==> src/rtl/mp3_bus_pkg.sv <==
// Shared types and constants for the VS1003 serial bus arbiter.
package mp3_bus_pkg;

  typedef enum logic [2:0] {
    ST_IDLE,
    ST_SCI_SHIFT,
    ST_SDI_LOAD,
    ST_SDI_SHIFT,
    ST_GAP
  } arb_state_e;

  // Opcode byte that prefixes every SCI register write frame.
  localparam logic [7:0] SCI_WRITE_OP = 8'h02;

  // Cycles with both chip selects high before the bus may be granted again.
  localparam int GAP_CYCLES = 2;

  // Builds the 32-bit SCI write frame: opcode, register address, data.
  function automatic logic [31:0] sci_frame(input logic [7:0] addr, input logic [15:0] data);
    return {SCI_WRITE_OP, addr, data};
  endfunction

endpackage

==> src/rtl/spi_shifter.sv <==
// MSB-first serialiser: each bit is CLK_DIV cycles SCK low, then CLK_DIV
// cycles SCK high. SI only moves on the falling SCK edge, so it is stable
// across every rising edge the decoder samples on.
module spi_shifter
  import mp3_bus_pkg::*;
#(
  parameter int CLK_DIV = 1
) (
  input  logic        clk,
  input  logic        rst,
  input  logic        load,
  input  logic        width32,
  input  logic [31:0] word,
  output logic        sck,
  output logic        si,
  output logic        done
);

  localparam logic [7:0] DIV_LAST = 8'(CLK_DIV - 1);

  logic [31:0] sr_q, sr_d;
  logic [4:0]  bit_cnt_q, bit_cnt_d;
  logic [7:0]  div_cnt_q, div_cnt_d;
  logic        sck_q, sck_d;
  logic        active_q, active_d;
  logic        div_end;

  // Prescaler, SCK phase and bit countdown; done fires in the last SCK-high cycle.
  always_comb begin
    sr_d      = sr_q;
    bit_cnt_d = bit_cnt_q;
    div_cnt_d = div_cnt_q;
    sck_d     = sck_q;
    active_d  = active_q;
    div_end   = (div_cnt_q == DIV_LAST);
    done      = active_q && sck_q && div_end && (bit_cnt_q == 5'd0);
    if (load) begin
      sr_d      = word;
      bit_cnt_d = width32 ? 5'd31 : 5'd7;
      div_cnt_d = 8'd0;
      sck_d     = 1'b0;
      active_d  = 1'b1;
    end else if (active_q) begin
      if (div_end) begin
        div_cnt_d = 8'd0;
        if (!sck_q) begin
          sck_d = 1'b1;
        end else begin
          // Falling edge: present the next bit (zeros fill in, so SI idles low).
          sck_d = 1'b0;
          sr_d  = {sr_q[30:0], 1'b0};
          if (bit_cnt_q == 5'd0) begin
            active_d = 1'b0;
          end else begin
            bit_cnt_d = bit_cnt_q - 5'd1;
          end
        end
      end else begin
        div_cnt_d = div_cnt_q + 8'd1;
      end
    end
  end

  // Shifter state; SI and SCK come straight from flops so reset forces them low.
  always_ff @(posedge clk or negedge rst) begin
    if (!rst) begin
      sr_q      <= 32'h0;
      bit_cnt_q <= 5'd0;
      div_cnt_q <= 8'd0;
      sck_q     <= 1'b0;
      active_q  <= 1'b0;
    end else begin
      sr_q      <= sr_d;
      bit_cnt_q <= bit_cnt_d;
      div_cnt_q <= div_cnt_d;
      sck_q     <= sck_d;
      active_q  <= active_d;
    end
  end

  assign sck = sck_q;
  assign si  = sr_q[31];

endmodule

==> src/rtl/mp3_bus_arbiter.sv <==
// Shares the VS1003 serial pins between an SCI command port and an SDI
// data port, alternating grants when both are pending and bursting data
// in chunks of at most BURST_BYTES under one XDCS low.
module mp3_bus_arbiter
  import mp3_bus_pkg::*;
#(
  parameter int CLK_DIV     = 1,
  parameter int BURST_BYTES = 32
) (
  input  logic        clk,
  input  logic        rst,
  input  logic        cmd_req,
  input  logic [7:0]  cmd_addr,
  input  logic [15:0] cmd_data,
  output logic        cmd_ack,
  input  logic        dat_valid,
  input  logic [7:0]  dat_byte,
  output logic        dat_ready,
  input  logic        DREQ,
  output logic        XCS,
  output logic        XDCS,
  output logic        SCK,
  output logic        SI,
  output logic        busy
);

  localparam logic [7:0] BURST_LAST = 8'(BURST_BYTES);
  localparam logic [1:0] GAP_LAST   = 2'(GAP_CYCLES - 1);

  arb_state_e  state_q, state_d;
  logic        xcs_q, xcs_d;
  logic        xdcs_q, xdcs_d;
  logic        cmd_ack_q, cmd_ack_d;
  logic        last_cmd_q, last_cmd_d;
  logic [7:0]  burst_cnt_q, burst_cnt_d;
  logic [1:0]  gap_cnt_q, gap_cnt_d;

  logic        sh_load, sh_w32, sh_done;
  logic [31:0] sh_word;
  logic        cmd_win;

  spi_shifter #(.CLK_DIV(CLK_DIV)) u_shifter (
    .clk     (clk),
    .rst     (rst),
    .load    (sh_load),
    .width32 (sh_w32),
    .word    (sh_word),
    .sck     (SCK),
    .si      (SI),
    .done    (sh_done)
  );

  // Next-state, chip selects, handshakes and round-robin grant selection.
  always_comb begin
    state_d     = state_q;
    xcs_d       = xcs_q;
    xdcs_d      = xdcs_q;
    cmd_ack_d   = 1'b0;
    last_cmd_d  = last_cmd_q;
    burst_cnt_d = burst_cnt_q;
    gap_cnt_d   = gap_cnt_q;
    sh_load     = 1'b0;
    sh_w32      = 1'b0;
    sh_word     = 32'h0;
    // A command loses only when data is also waiting and the previous grant was a command.
    cmd_win     = cmd_req && !(dat_valid && last_cmd_q);
    unique case (state_q)
      ST_IDLE: begin
        if (DREQ && cmd_win) begin
          sh_load    = 1'b1;
          sh_w32     = 1'b1;
          sh_word    = sci_frame(cmd_addr, cmd_data);
          xcs_d      = 1'b0;
          last_cmd_d = 1'b1;
          state_d    = ST_SCI_SHIFT;
        end else if (DREQ && dat_valid) begin
          xdcs_d     = 1'b0;
          last_cmd_d = 1'b0;
          state_d    = ST_SDI_LOAD;
        end
      end
      ST_SCI_SHIFT: begin
        // The ack cycle is spent here with XCS already high, then GAP follows.
        if (cmd_ack_q) begin
          state_d = ST_GAP;
        end else if (sh_done) begin
          xcs_d     = 1'b1;
          cmd_ack_d = 1'b1;
        end
      end
      ST_SDI_LOAD: begin
        if (dat_valid) begin
          sh_load     = 1'b1;
          sh_word     = {dat_byte, 24'h0};
          burst_cnt_d = burst_cnt_q + 8'd1;
          state_d     = ST_SDI_SHIFT;
        end else begin
          xdcs_d  = 1'b1;
          state_d = ST_GAP;
        end
      end
      ST_SDI_SHIFT: begin
        if (sh_done) begin
          if ((burst_cnt_q == BURST_LAST) || !DREQ) begin
            xdcs_d  = 1'b1;
            state_d = ST_GAP;
          end else begin
            state_d = ST_SDI_LOAD;
          end
        end
      end
      ST_GAP: begin
        burst_cnt_d = 8'd0;
        if (gap_cnt_q == GAP_LAST) begin
          gap_cnt_d = 2'd0;
          state_d   = ST_IDLE;
        end else begin
          gap_cnt_d = gap_cnt_q + 2'd1;
        end
      end
      default: begin
        xcs_d   = 1'b1;
        xdcs_d  = 1'b1;
        state_d = ST_IDLE;
      end
    endcase
  end

  // State and pin registers; reset raises both chip selects immediately.
  always_ff @(posedge clk or negedge rst) begin
    if (!rst) begin
      state_q     <= ST_IDLE;
      xcs_q       <= 1'b1;
      xdcs_q      <= 1'b1;
      cmd_ack_q   <= 1'b0;
      last_cmd_q  <= 1'b0;
      burst_cnt_q <= 8'd0;
      gap_cnt_q   <= 2'd0;
    end else begin
      state_q     <= state_d;
      xcs_q       <= xcs_d;
      xdcs_q      <= xdcs_d;
      cmd_ack_q   <= cmd_ack_d;
      last_cmd_q  <= last_cmd_d;
      burst_cnt_q <= burst_cnt_d;
      gap_cnt_q   <= gap_cnt_d;
    end
  end

  assign XCS       = xcs_q;
  assign XDCS      = xdcs_q;
  assign cmd_ack   = cmd_ack_q;
  assign dat_ready = (state_q == ST_SDI_LOAD);
  assign busy      = (state_q != ST_IDLE);

endmodule

==> config.mk <==
export PLATFORM = ihp-sg13g2
export DESIGN_NAME = mp3_bus_arbiter
export DESIGN_NICKNAME = d
export VERILOG_FILES = /design/src/rtl/mp3_bus_pkg.sv /design/src/rtl/spi_shifter.sv /design/src/rtl/mp3_bus_arbiter.sv
export SDC_FILE = /design/constraint.sdc
export NUM_CORES = 1
export LEC_CHECK = 0
export BUFFER_PORTS_ARGS = -buffer_cell sg13g2_buf_2
export CORE_ASPECT_RATIO = 1.75
export CORE_MARGIN = 20
export CORE_UTILIZATION = 30
export CTS_CLUSTER_SIZE = 7
export DETAILED_ROUTE_END_ITERATION = 10
export GPL_ROUTABILITY_DRIVEN = 0
export PLACE_DENSITY = 0.48
export REMOVE_ABC_BUFFERS = 1
export SYNTH_ARGS = -nofsm -noshare
export SYNTH_HDL_FRONTEND = slang
export SYNTH_HIERARCHICAL = 1
export SYNTH_SLANG_ARGS = --single-unit
export TNS_END_PERCENT = 10
==> constraint.sdc <==
create_clock -name clk -period 3.6 [get_ports clk]
set_input_delay 1.08 -clock clk [delete_from_list [all_inputs] [get_ports clk]]
set_output_delay 1.08 -clock clk [all_outputs]
set_load 0.01 [all_outputs]
==> impl_metrics.csv, run 1 <==
group,metric,value,unit
run_status,status,"complete, but fails checks",
run_status,violations,"max-fanout violations",
clock_tree,cts_tree,"built",
route,via_per_inst,6.03,
worst_setup_path,cp_data_arrival_time,2360,ps
synthesis,synth-simple-area-share,18.6,%
cells_and_area,nets,432,
worst_setup_path,endpoint_kind,"register",
clock_tree,cts_buffer_depth,2,
synthesis,syn_area,6170,um2
power_and_ir_drop,power_frac_clock,31.8,%
sta,relSlewSlack,78.9,%
clock_tree,cts_hold_buffers,0,
route,wirelength,10700,um
cells_and_area,syn_to_final_growth,18.8,%
route,drtAntennaViolNets,0,
power_and_ir_drop,ir_drop,0.00578,V
cells_and_area,final_core_util,36.6,%
power_and_ir_drop,seq_power_share,47.8,%
grt,grt_pass1_vias,2662,
worst_setup_path,crit_buf_inv,4,
worst_setup_path,cp_common_cell,"buf_1",
clock_tree,htreeDepth,4,
clock_tree,clock_latency,290,ps
sta,drv_slew,0,
floorplan,start_util,30.8,%
synthesis,synth_top_area_share,50.8,%
grt,overflow,0,
synthesis,yosysSeqAreaShare,50.8,%
worst_setup_path,path_max_fanout,8,
synthesis,ys_warn_count,4,
sta,skew,4.83,ps
route,drc,0,
floorplan,chipWidth,148,um
worst_setup_path,crit_path_max_incr_delay,240,ps
synthesis,synth_area_leader_cell,"dfrbpq_1",
route,wl_per_cell,27.2,um
synthesis,syn_area_per_cell,19.2,um2
route,dr.pass1.iters,4,
cells_and_area,final.fill_count,1287,
synthesis,synth_compound_area_share,4.23,%
worst_setup_path,crit_chain,"buf_2, and2_1, nor4_2, nor2_1, inv_1, buf_1, buf_1, mux2_1",
sta,min_period,2180,ps
power_and_ir_drop,cellLeakagePower,833,nW
grt,grt_max_degree,17,
min_path,hold_path.class,"reg -> reg",
cells_and_area,drive_above_1_share,16.0,%
sta,setup_slack,1420,ps
worst_setup_path,crit_path_start_kind,"input pin",
floorplan,die_h,230,um
cells_and_area,stdcell_area,7330,um2
place,port_buffers,43,
cells_and_area,n_antenna_cell,0,
sta,setup_viol,0,
grt,grt_usage,4.68,%
synthesis,netlist_top_cells_count,"dfrbpq_1, mux2_1, and2_1",
synthesis,synth_most_common_cell,"dfrbpq_1",
worst_setup_path,slowest_stage,"buf_1",
sta,final_min_period_over_clock_period,60.6,%
sta,hold_violations,0,
power_and_ir_drop,p_sw,0.605,mW
power_and_ir_drop,p_int,2.27,mW
power_and_ir_drop,power_frac_comb,20.4,%
floorplan,row_count,49,
synthesis,synth-xor-area-share,3.76,%
synthesis,synth_cell_types,28,
floorplan,pin_count,44,
clock_tree,cts_sinks,64,
floorplan,taps,0,
worst_setup_path,path_class,"in -> reg",
synthesis,synth_comb_area_leader,"simple AND/OR/NAND/NOR gates",
grt,grt_pass1_wl,17200,um
worst_setup_path,critPathTopFamily,"buffers and inverters",
sta,fanout_violations,1,
sta,tightest_slew,530,ps
power_and_ir_drop,power_density,392,nW/um2
clock_tree,cts_buffers,17,
place,dpl_cell_area,6580,um2
sta,timing.setup.tns,0,ps
synthesis,synthCells,322,
sta,timing.fmax,458,MHz
route,vias,2369,
clock_tree,cts-root-buf,"buf_8",
worst_setup_path,cp.required,3780,ps
clock_tree,path_clk_slew,30,ps
clock_tree,postCtsSetupBuffers,0,
sta,rsz0062_at_grt,"false",
floorplan,core_area,20000,um2
place,place_ws,1070,ps
synthesis,synth_ff_type,"dfrbpq_1",
clock_tree,postCtsResizedCells,0,
power_and_ir_drop,p_sw_share,21.1,%
synthesis,synth_area_leaders,"dfrbpq_1, mux2_1, and2_1, nor2_1, xor2_1",
job,maxCapViolCount,0,
synthesis,synth_seq_cells,64,
grt,antenna_found_initial,0,
route,drt-initial-drc-count,53,
place,hpwl,8190,um
floorplan,dieArea,34100,um2
sta,hold_ws,266,ps
synthesis,synthMuxAreaShare,18.5,%
==> logic make-up after synthesis <==
| logic type | Yosys count |
|---|---|
| xor gates and xnor gates | 16 |
| DFF | 64 |
| muxes | 63 |
| buffers and inverters | 29 |
| and+or+nand+nor | 123 |
| AOI/OAI and AO/OA | 27 |
==> power by group through the flow <==
stage | Sequential, mW | Combinational (mW) | Clock (mW)
after detailed placement | 1.38 | 0.595 | 0
after CTS | 1.38 | 0.600 | 0.926
final | 1.37 | 0.587 | 0.912
after floorplan | 1.35 | 0.479 | 0
after global placement | 1.38 | 0.591 | 0
after global routing | 1.39 | 0.653 | 0.958
==> layer usage <==
layer | global-route usage, % | wire [um] | vias up
Metal1 | - | - | 1303
Metal2 | 12.0 | 6050 | 1055
Metal3 | 7.24 | 4590 | 11
Metal4 | 0 | 28 | 0
Metal5 | 0 | 0 | -
==> worst paths after layout <==
kind                                                          from                                  to  slack, ps  depth (start not counted)
min in group asynchronous                                      rst      u_shifter/sr_q[22]$_DFFE_PN0P_       1020                          1
max in group asynchronous                                      rst  u_shifter/div_cnt_q[3]$_DFFE_PN0P_       1830                          4
worst max-delay path                                     dat_valid      u_shifter/sr_q[30]$_DFFE_PN0P_       1420                          8
worst max register to register  u_shifter/div_cnt_q[0]$_DFFE_PN0P_                    XDCS$_DFFE_PN1P_       1820                          7
worst min-delay path                      gap_cnt_q[1]$_DFFE_PN0P_            gap_cnt_q[1]$_DFFE_PN0P_        270                          2
worst min register to register            gap_cnt_q[1]$_DFFE_PN0P_            gap_cnt_q[1]$_DFFE_PN0P_        270                          2
==> sequential cells by signal, summed over array words and instances (netlist names), 2 cells and up <==
signal	cells
state_q	3
u_shifter/sr_q	32
burst_cnt_q	8
u_shifter/div_cnt_q	8
u_shifter/bit_cnt_q	5
gap_cnt_q	2
==> per-stage QoR <==
step | power (mW) | instances
3_5_place_dp | 1.98 | 376
4_1_cts | 2.90 | 393
3_3_place_gp | 1.97 | 376
5_1_grt | 3.01 | 393
6_report | 2.87 | 393
2_1_floorplan | 1.83 | 305
==> area by class of cell <==
| class | count | area [um2] | share of cell area (%) |
|---|---|---|---|
| Inverter | 12 | 65.3 | 0.891 |
| Timing Repair Buffer | 71 | 593 | 8.09 |
| Sequential cell | 64 | 3140 | 42.8 |
| Clock buffer | 17 | 749 | 10.2 |
| Multi-Input combinational cell | 229 | 2790 | 38.0 |
==> layout by cell type (no fill, tap or decap), types with 5 or more instances in the layout <==
master,count
buf_16,16
nor2_1,22
mux2_1,63
nand2b_1,6
o21ai_1,14
dfrbpq_1,64
nand3_1,10
and2_1,41
nand2_1,13
buf_1,28
buf_2,43
inv_1,12
nand4_1,5
a21oi_1,7
xor2_1,11
xnor2_1,5
==> worst register-to-register path, delay by kind of cell, from the launching register on <==
kind	cells	stage delay (ps)
muxes	1	170
DFF	1	220
AOI/OAI and AO/OA	2	160
and+or+nand+nor	4	1120
Note: power is estimated with default switching activity, not from simulation.
==> run 2: changes to the inputs <==
Settings changed: PLACE_DENSITY 0.48 to 0.5.
Clock period 3.6 ns to 2 ns, I/O delays scaled along.
==> impl_metrics.csv, run 2 (synthesis gave the netlist of run 1 again) <==
group,metric,value,unit
floorplan,die_h,230,um
floorplan,row_count,49,
cells_and_area,largest_reg_flops,32,
worst_setup_path,crit_path_start_kind,"register",
place,port_buffers,43,
cells_and_area,syn_to_final_growth,20.8,%
worst_setup_path,cp.required,1400,ps
cells_and_area,regMostFlops,"u_shifter/sr_q",
route,drt-initial-drc-count,90,
worst_setup_path,critPathTopFamily,"simple AND/OR/NAND/NOR gates",
job,maxCapViolCount,0,
route,via_per_inst,6.06,
floorplan,pin_count,44,
sta,tightest_slew,292,ps
cells_and_area,nets,439,
route,wl_metal4,139,um
cells_and_area,final_cell_mix,"dfrbpq_1, mux2_1, buf_2, and2_1, buf_1",
route,dr.pass1.iters,4,
route,wl_metal3,4550,um
grt,grt_usage,4.73,%
floorplan,start_util,30.8,%
sta,hold_violations,0,
run_status,violations,"max-fanout violations",
worst_setup_path,cp_data_arrival_time,980,ps
route,wirelength_metal2,6200,um
cells_and_area,final_common_cell,"dfrbpq_1",
cells_and_area,reg_top3,"u_shifter/sr_q x32, burst_cnt_q x8, u_shifter/div_cnt_q x8",
cells_and_area,n_antenna_cell,0,
sta,drv_slew,0,
sta,skew,4.41,ps
sta,setup_viol,0,
power_and_ir_drop,ir_drop,0.00514,V
clock_tree,cts_hold_buffers,0,
grt,grt_pass1_wl,17300,um
floorplan,chipWidth,148,um
clock_tree,cts_buffers,17,
clock_tree,cts_tree,"built",
place,dp_cells,383,
clock_tree,cts-root-buf,"buf_8",
sta,timing.fmax,634,MHz
grt,grt_max_degree,17,
worst_setup_path,slowest_stage,"dfrbpq_1",
sta,final_min_period_over_clock_period,78.9,%
clock_tree,postCtsSetupBuffers,0,
cells_and_area,drive_above_1_share,17.5,%
floorplan,dieArea,34100,um2
worst_setup_path,path_class,"reg -> out",
sta,rsz0062_at_grt,"false",
route,wl_per_cell,27.2,um
cells_and_area,fin_cells,400,
route,drc,0,
cells_and_area,final_core_util,37.3,%
grt,antenna_found_initial,0,
power_and_ir_drop,cellLeakagePower,832,nW
grt,overflow,0,
clock_tree,clock_latency,290,ps
route,vias,2423,
min_path,hold_path.class,"reg -> reg",
run_status,status,"complete, but fails checks",
floorplan,taps,0,
place,hpwl,8450,um
sta,fanout_violations,1,
worst_setup_path,endpoint_kind,"output pin",
route,routed.top_layer,"Metal4",
grt,grt_pass1_vias,2678,
worst_setup_path,crit_buf_inv,2,
sta,min_period,1580,ps
clock_tree,htreeDepth,4,
clock_tree,cts_sinks,64,
clock_tree,postCtsResizedCells,0,
route,wirelength,10900,um
clock_tree,cts_buffer_depth,2,
worst_setup_path,crit_path_max_incr_delay,230,ps
clock_tree,path_clk_slew,30,ps
floorplan,core_area,20000,um2
route,drtAntennaViolNets,0,
power_and_ir_drop,power_density,699,nW/um2
sta,relSlewSlack,88.4,%
cells_and_area,final.fill_count,1258,
worst_setup_path,crit_chain,"or2_1, nor2_1, inv_1, buf_2",
worst_setup_path,path_max_fanout,7,
## run 2: area by class of cell
cell class / count / area, um2 / area share [%]
flip-flops and latches: 64 / 3140 / 42.0
multi-input cells: 229 / 2790 / 37.4
clock buffers: 17 / 749 / 10.0
repair buffers: 78 / 720 / 9.66
inverters: 12 / 65.3 / 0.876
## run 2: final timing paths
check,from,slack [ps],cells past startpoint,endpoint
worst max-delay path,state_q[0]$_DFFE_PN0P_,420,4,busy
worst min-delay path,gap_cnt_q[1]$_DFFE_PN0P_,270,2,gap_cnt_q[1]$_DFFE_PN0P_
worst max register to register,state_q[0]$_DFFE_PN0P_,530,6,u_shifter/sr_q[9]$_DFFE_PN0P_
worst min register to register,gap_cnt_q[1]$_DFFE_PN0P_,270,2,gap_cnt_q[1]$_DFFE_PN0P_
max in group asynchronous,rst,1010,3,u_shifter/sr_q[27]$_DFFE_PN0P_
min in group asynchronous,rst,570,1,burst_cnt_q[6]$_DFFE_PN0P_
## run 2: where the power goes
| group | internal [mW] | switching, mW |
|---|---|---|
| clock network | 1.19 | 0.443 |
| registers | 2.29 | 0.184 |
| logic | 0.644 | 0.460 |
| total | 4.13 | 1.09 |
## run 2: routing by layer
layer	vias up	GRT usage, %
Metal5	-	0
Metal4	0	0
Metal3	24	7.28
Metal2	1077	12.3
Metal1	1322	-
## run 2: worst reg2reg max path, stage by stage, from the launching register on
cell	delay [ps]
dfrbpq_1	230
or2_1	200
nor4_2	190
nor2_1	100
inv_1	160
buf_1	260
mux2_1	210
## run 2: through the flow
step / TNS [ps] / setup WS (ps) / cell area (um2) / power [mW] / hold slack, ps
after floorplan: -27170 / -780 / 5990 / 3.30 / 246
after global placement: 0 / 217 / 6710 / 3.59 / 257
after detailed placement: 0 / 205 / 6710 / 3.60 / 259
after CTS: 0 / 418 / 7460 / 5.26 / 267
after global routing: 0 / 360 / 7460 / 5.45 / 285
final: 0 / 423 / 7460 / 5.21 / 265
==> run 3: changes to the inputs <==
Settings changed: PLACE_DENSITY 0.5 to 0.48.
Clock period 2 ns to 1.5 ns, I/O delays scaled along.
==> impl_metrics.csv, run 3 (synthesis gave the netlist of run 1 again) <==
group,metric,value,unit
run_status,status,"complete, but fails checks",
run_status,violations,"max-fanout violations",
clock_tree,cts_sinks,64,
sta,drv_slew,0,
worst_setup_path,endpoint_kind,"output pin",
sta,setup_viol,0,
worst_setup_path,crit_path_start_kind,"register",
clock_tree,cts_hold_buffers,0,
sta,final_min_period_over_clock_period,94.0,%
worst_setup_path,crit_path_max_incr_delay,230,ps
worst_setup_path,slowest_stage,"dfrbpq_1",
grt,grt_pass1_wl,17800,um
route,drtAntennaViolNets,0,
floorplan,chipWidth,148,um
min_path,min_from,"gap_cnt_q[0]$_DFFE_PN0P_",
clock_tree,cts_buffers,17,
clock_tree,cts_buffer_depth,2,
grt,overflow,0,
worst_setup_path,crit_chain,"or2_1, nor2_2, inv_1, buf_2",
cells_and_area,regMostFlops,"u_shifter/sr_q",
clock_tree,path_clk_slew,30,ps
route,wl_metal4,73,um
cells_and_area,reg_top3,"u_shifter/sr_q x32, burst_cnt_q x8, u_shifter/div_cnt_q x8",
cells_and_area,largest_reg_flops,32,
route,vias,2442,
sta,timing.setup.tns,0,ps
job,maxCapViolCount,0,
cells_and_area,syn_to_final_growth,23.3,%
sta,skew,8.83,ps
sta,rsz0062_at_grt,"false",
cells_and_area,n_antenna_cell,0,
grt,grt_pass1_vias,2708,
route,wirelength_metal2,6260,um
grt,grt_max_degree,17,
sta,setup_slack,90.2,ps
place,dp_cells,394,
clock_tree,cts_tree,"built",
cells_and_area,final_core_util,38.0,%
cells_and_area,regArea,3140,um2
route,drc,0,
floorplan,dieArea,34100,um2
cells_and_area,fin_cells,410,
grt,grt_usage,4.84,%
worst_setup_path,crit_buf_inv,2,
floorplan,row_count,49,
power_and_ir_drop,cellLeakagePower,823,nW
sta,relSlewSlack,91.8,%
clock_tree,clock_latency,300,ps
min_path,hold_path.class,"reg -> reg",
floorplan,die_h,230,um
sta,hold_violations,0,
worst_setup_path,startpoint,"state_q[1]$_DFFE_PN0P_",
sta,tightest_slew,206,ps
route,via_per_inst,5.96,
place,port_buffers,43,
route,drt-initial-drc-count,83,
clock_tree,cts-root-buf,"buf_8",
worst_setup_path,reg2reg_from,"u_shifter/div_cnt_q[7]$_DFFE_PN0P_",
floorplan,start_util,30.8,%
floorplan,core_area,20000,um2
place,hpwl,8580,um
route,wl_per_cell,27.0,um
worst_setup_path,path_class,"reg -> out",
clock_tree,htreeDepth,4,
cells_and_area,final.fill_count,1271,
power_and_ir_drop,ir_drop,0.00839,V
worst_setup_path,cp.required,1050,ps
grt,antenna_found_initial,0,
route,dr.pass1.iters,4,
sta,timing.fmax,709,MHz
cells_and_area,drive_above_1_share,20.5,%
cells_and_area,nets,449,
route,wl_metal3,4750,um
worst_setup_path,cp_data_arrival_time,960,ps
worst_setup_path,path_max_fanout,7,
power_and_ir_drop,power_density,925,nW/um2
worst_setup_path,critPathTopFamily,"simple AND/OR/NAND/NOR gates",
place,place_ws,13.2,ps
sta,min_period,1410,ps
cells_and_area,final_cell_mix,"dfrbpq_1, mux2_1, buf_2, and2_1, buf_1",
sta,fanout_violations,1,
floorplan,pin_count,44,
route,wirelength,11100,um
floorplan,taps,0,
cells_and_area,multi_input_comb_area,2790,um2
## run 3: cell types whose count changed in the layout (fill, tap and decap cells not counted), sizes merged
cell	previous run	this run
buf	95	105
## run 3: where the power goes
group          internal (mW)  switching (mW)
Sequential              3.05           0.237
Combinational          0.916           0.634
Clock                   1.59           0.605
## run 3: what timing repair did
action / in CTS / in global routing
resized for setup: 1 / 2
pin swaps: 0 / 2
setup buffers: 0 / 0
endpoints found under the setup margin: 1 / 4
## run 3: worst paths after layout
check | cells past startpoint | end | slack [ps]
max | 4 | busy | 90
min | 1 | gap_cnt_q[1]$_DFFE_PN0P_ | 270
max reg2reg | 7 | u_shifter/bit_cnt_q[1]$_DFFE_PN0P_ | 120
min reg2reg | 1 | gap_cnt_q[1]$_DFFE_PN0P_ | 270
max in group asynchronous | 3 | u_shifter/sr_q[15]$_DFFE_PN0P_ | 690
min in group asynchronous | 1 | u_shifter/sr_q[2]$_DFFE_PN0P_ | 430
## run 3: cell type report
type	instances	area share, %
flip-flops and latches	64	41.2
multi-input cells	229	36.7
repair buffers	88	11.3
clock buffers	17	9.85
inverters	12	0.859
## run 3: metal layers
layer   part of all wire [%]  global-route usage (%)  up-vias
Metal5                     0                       0        -
Metal4                  0.66                       0        0
Metal3                    43                    7.21       18
Metal2                    56                    12.9     1083
Metal1                     -                       -     1341
## run 3: stage by stage
stage | cell area, um2 | total power, mW | hold WS, ps
finish | 7610 | 7.04 | 267
global route | 7610 | 7.36 | 287
CTS | 7610 | 7.12 | 272
detailed placement | 6860 | 4.88 | 264
global placement | 6860 | 4.87 | 256
floorplan | 5990 | 4.40 | 246
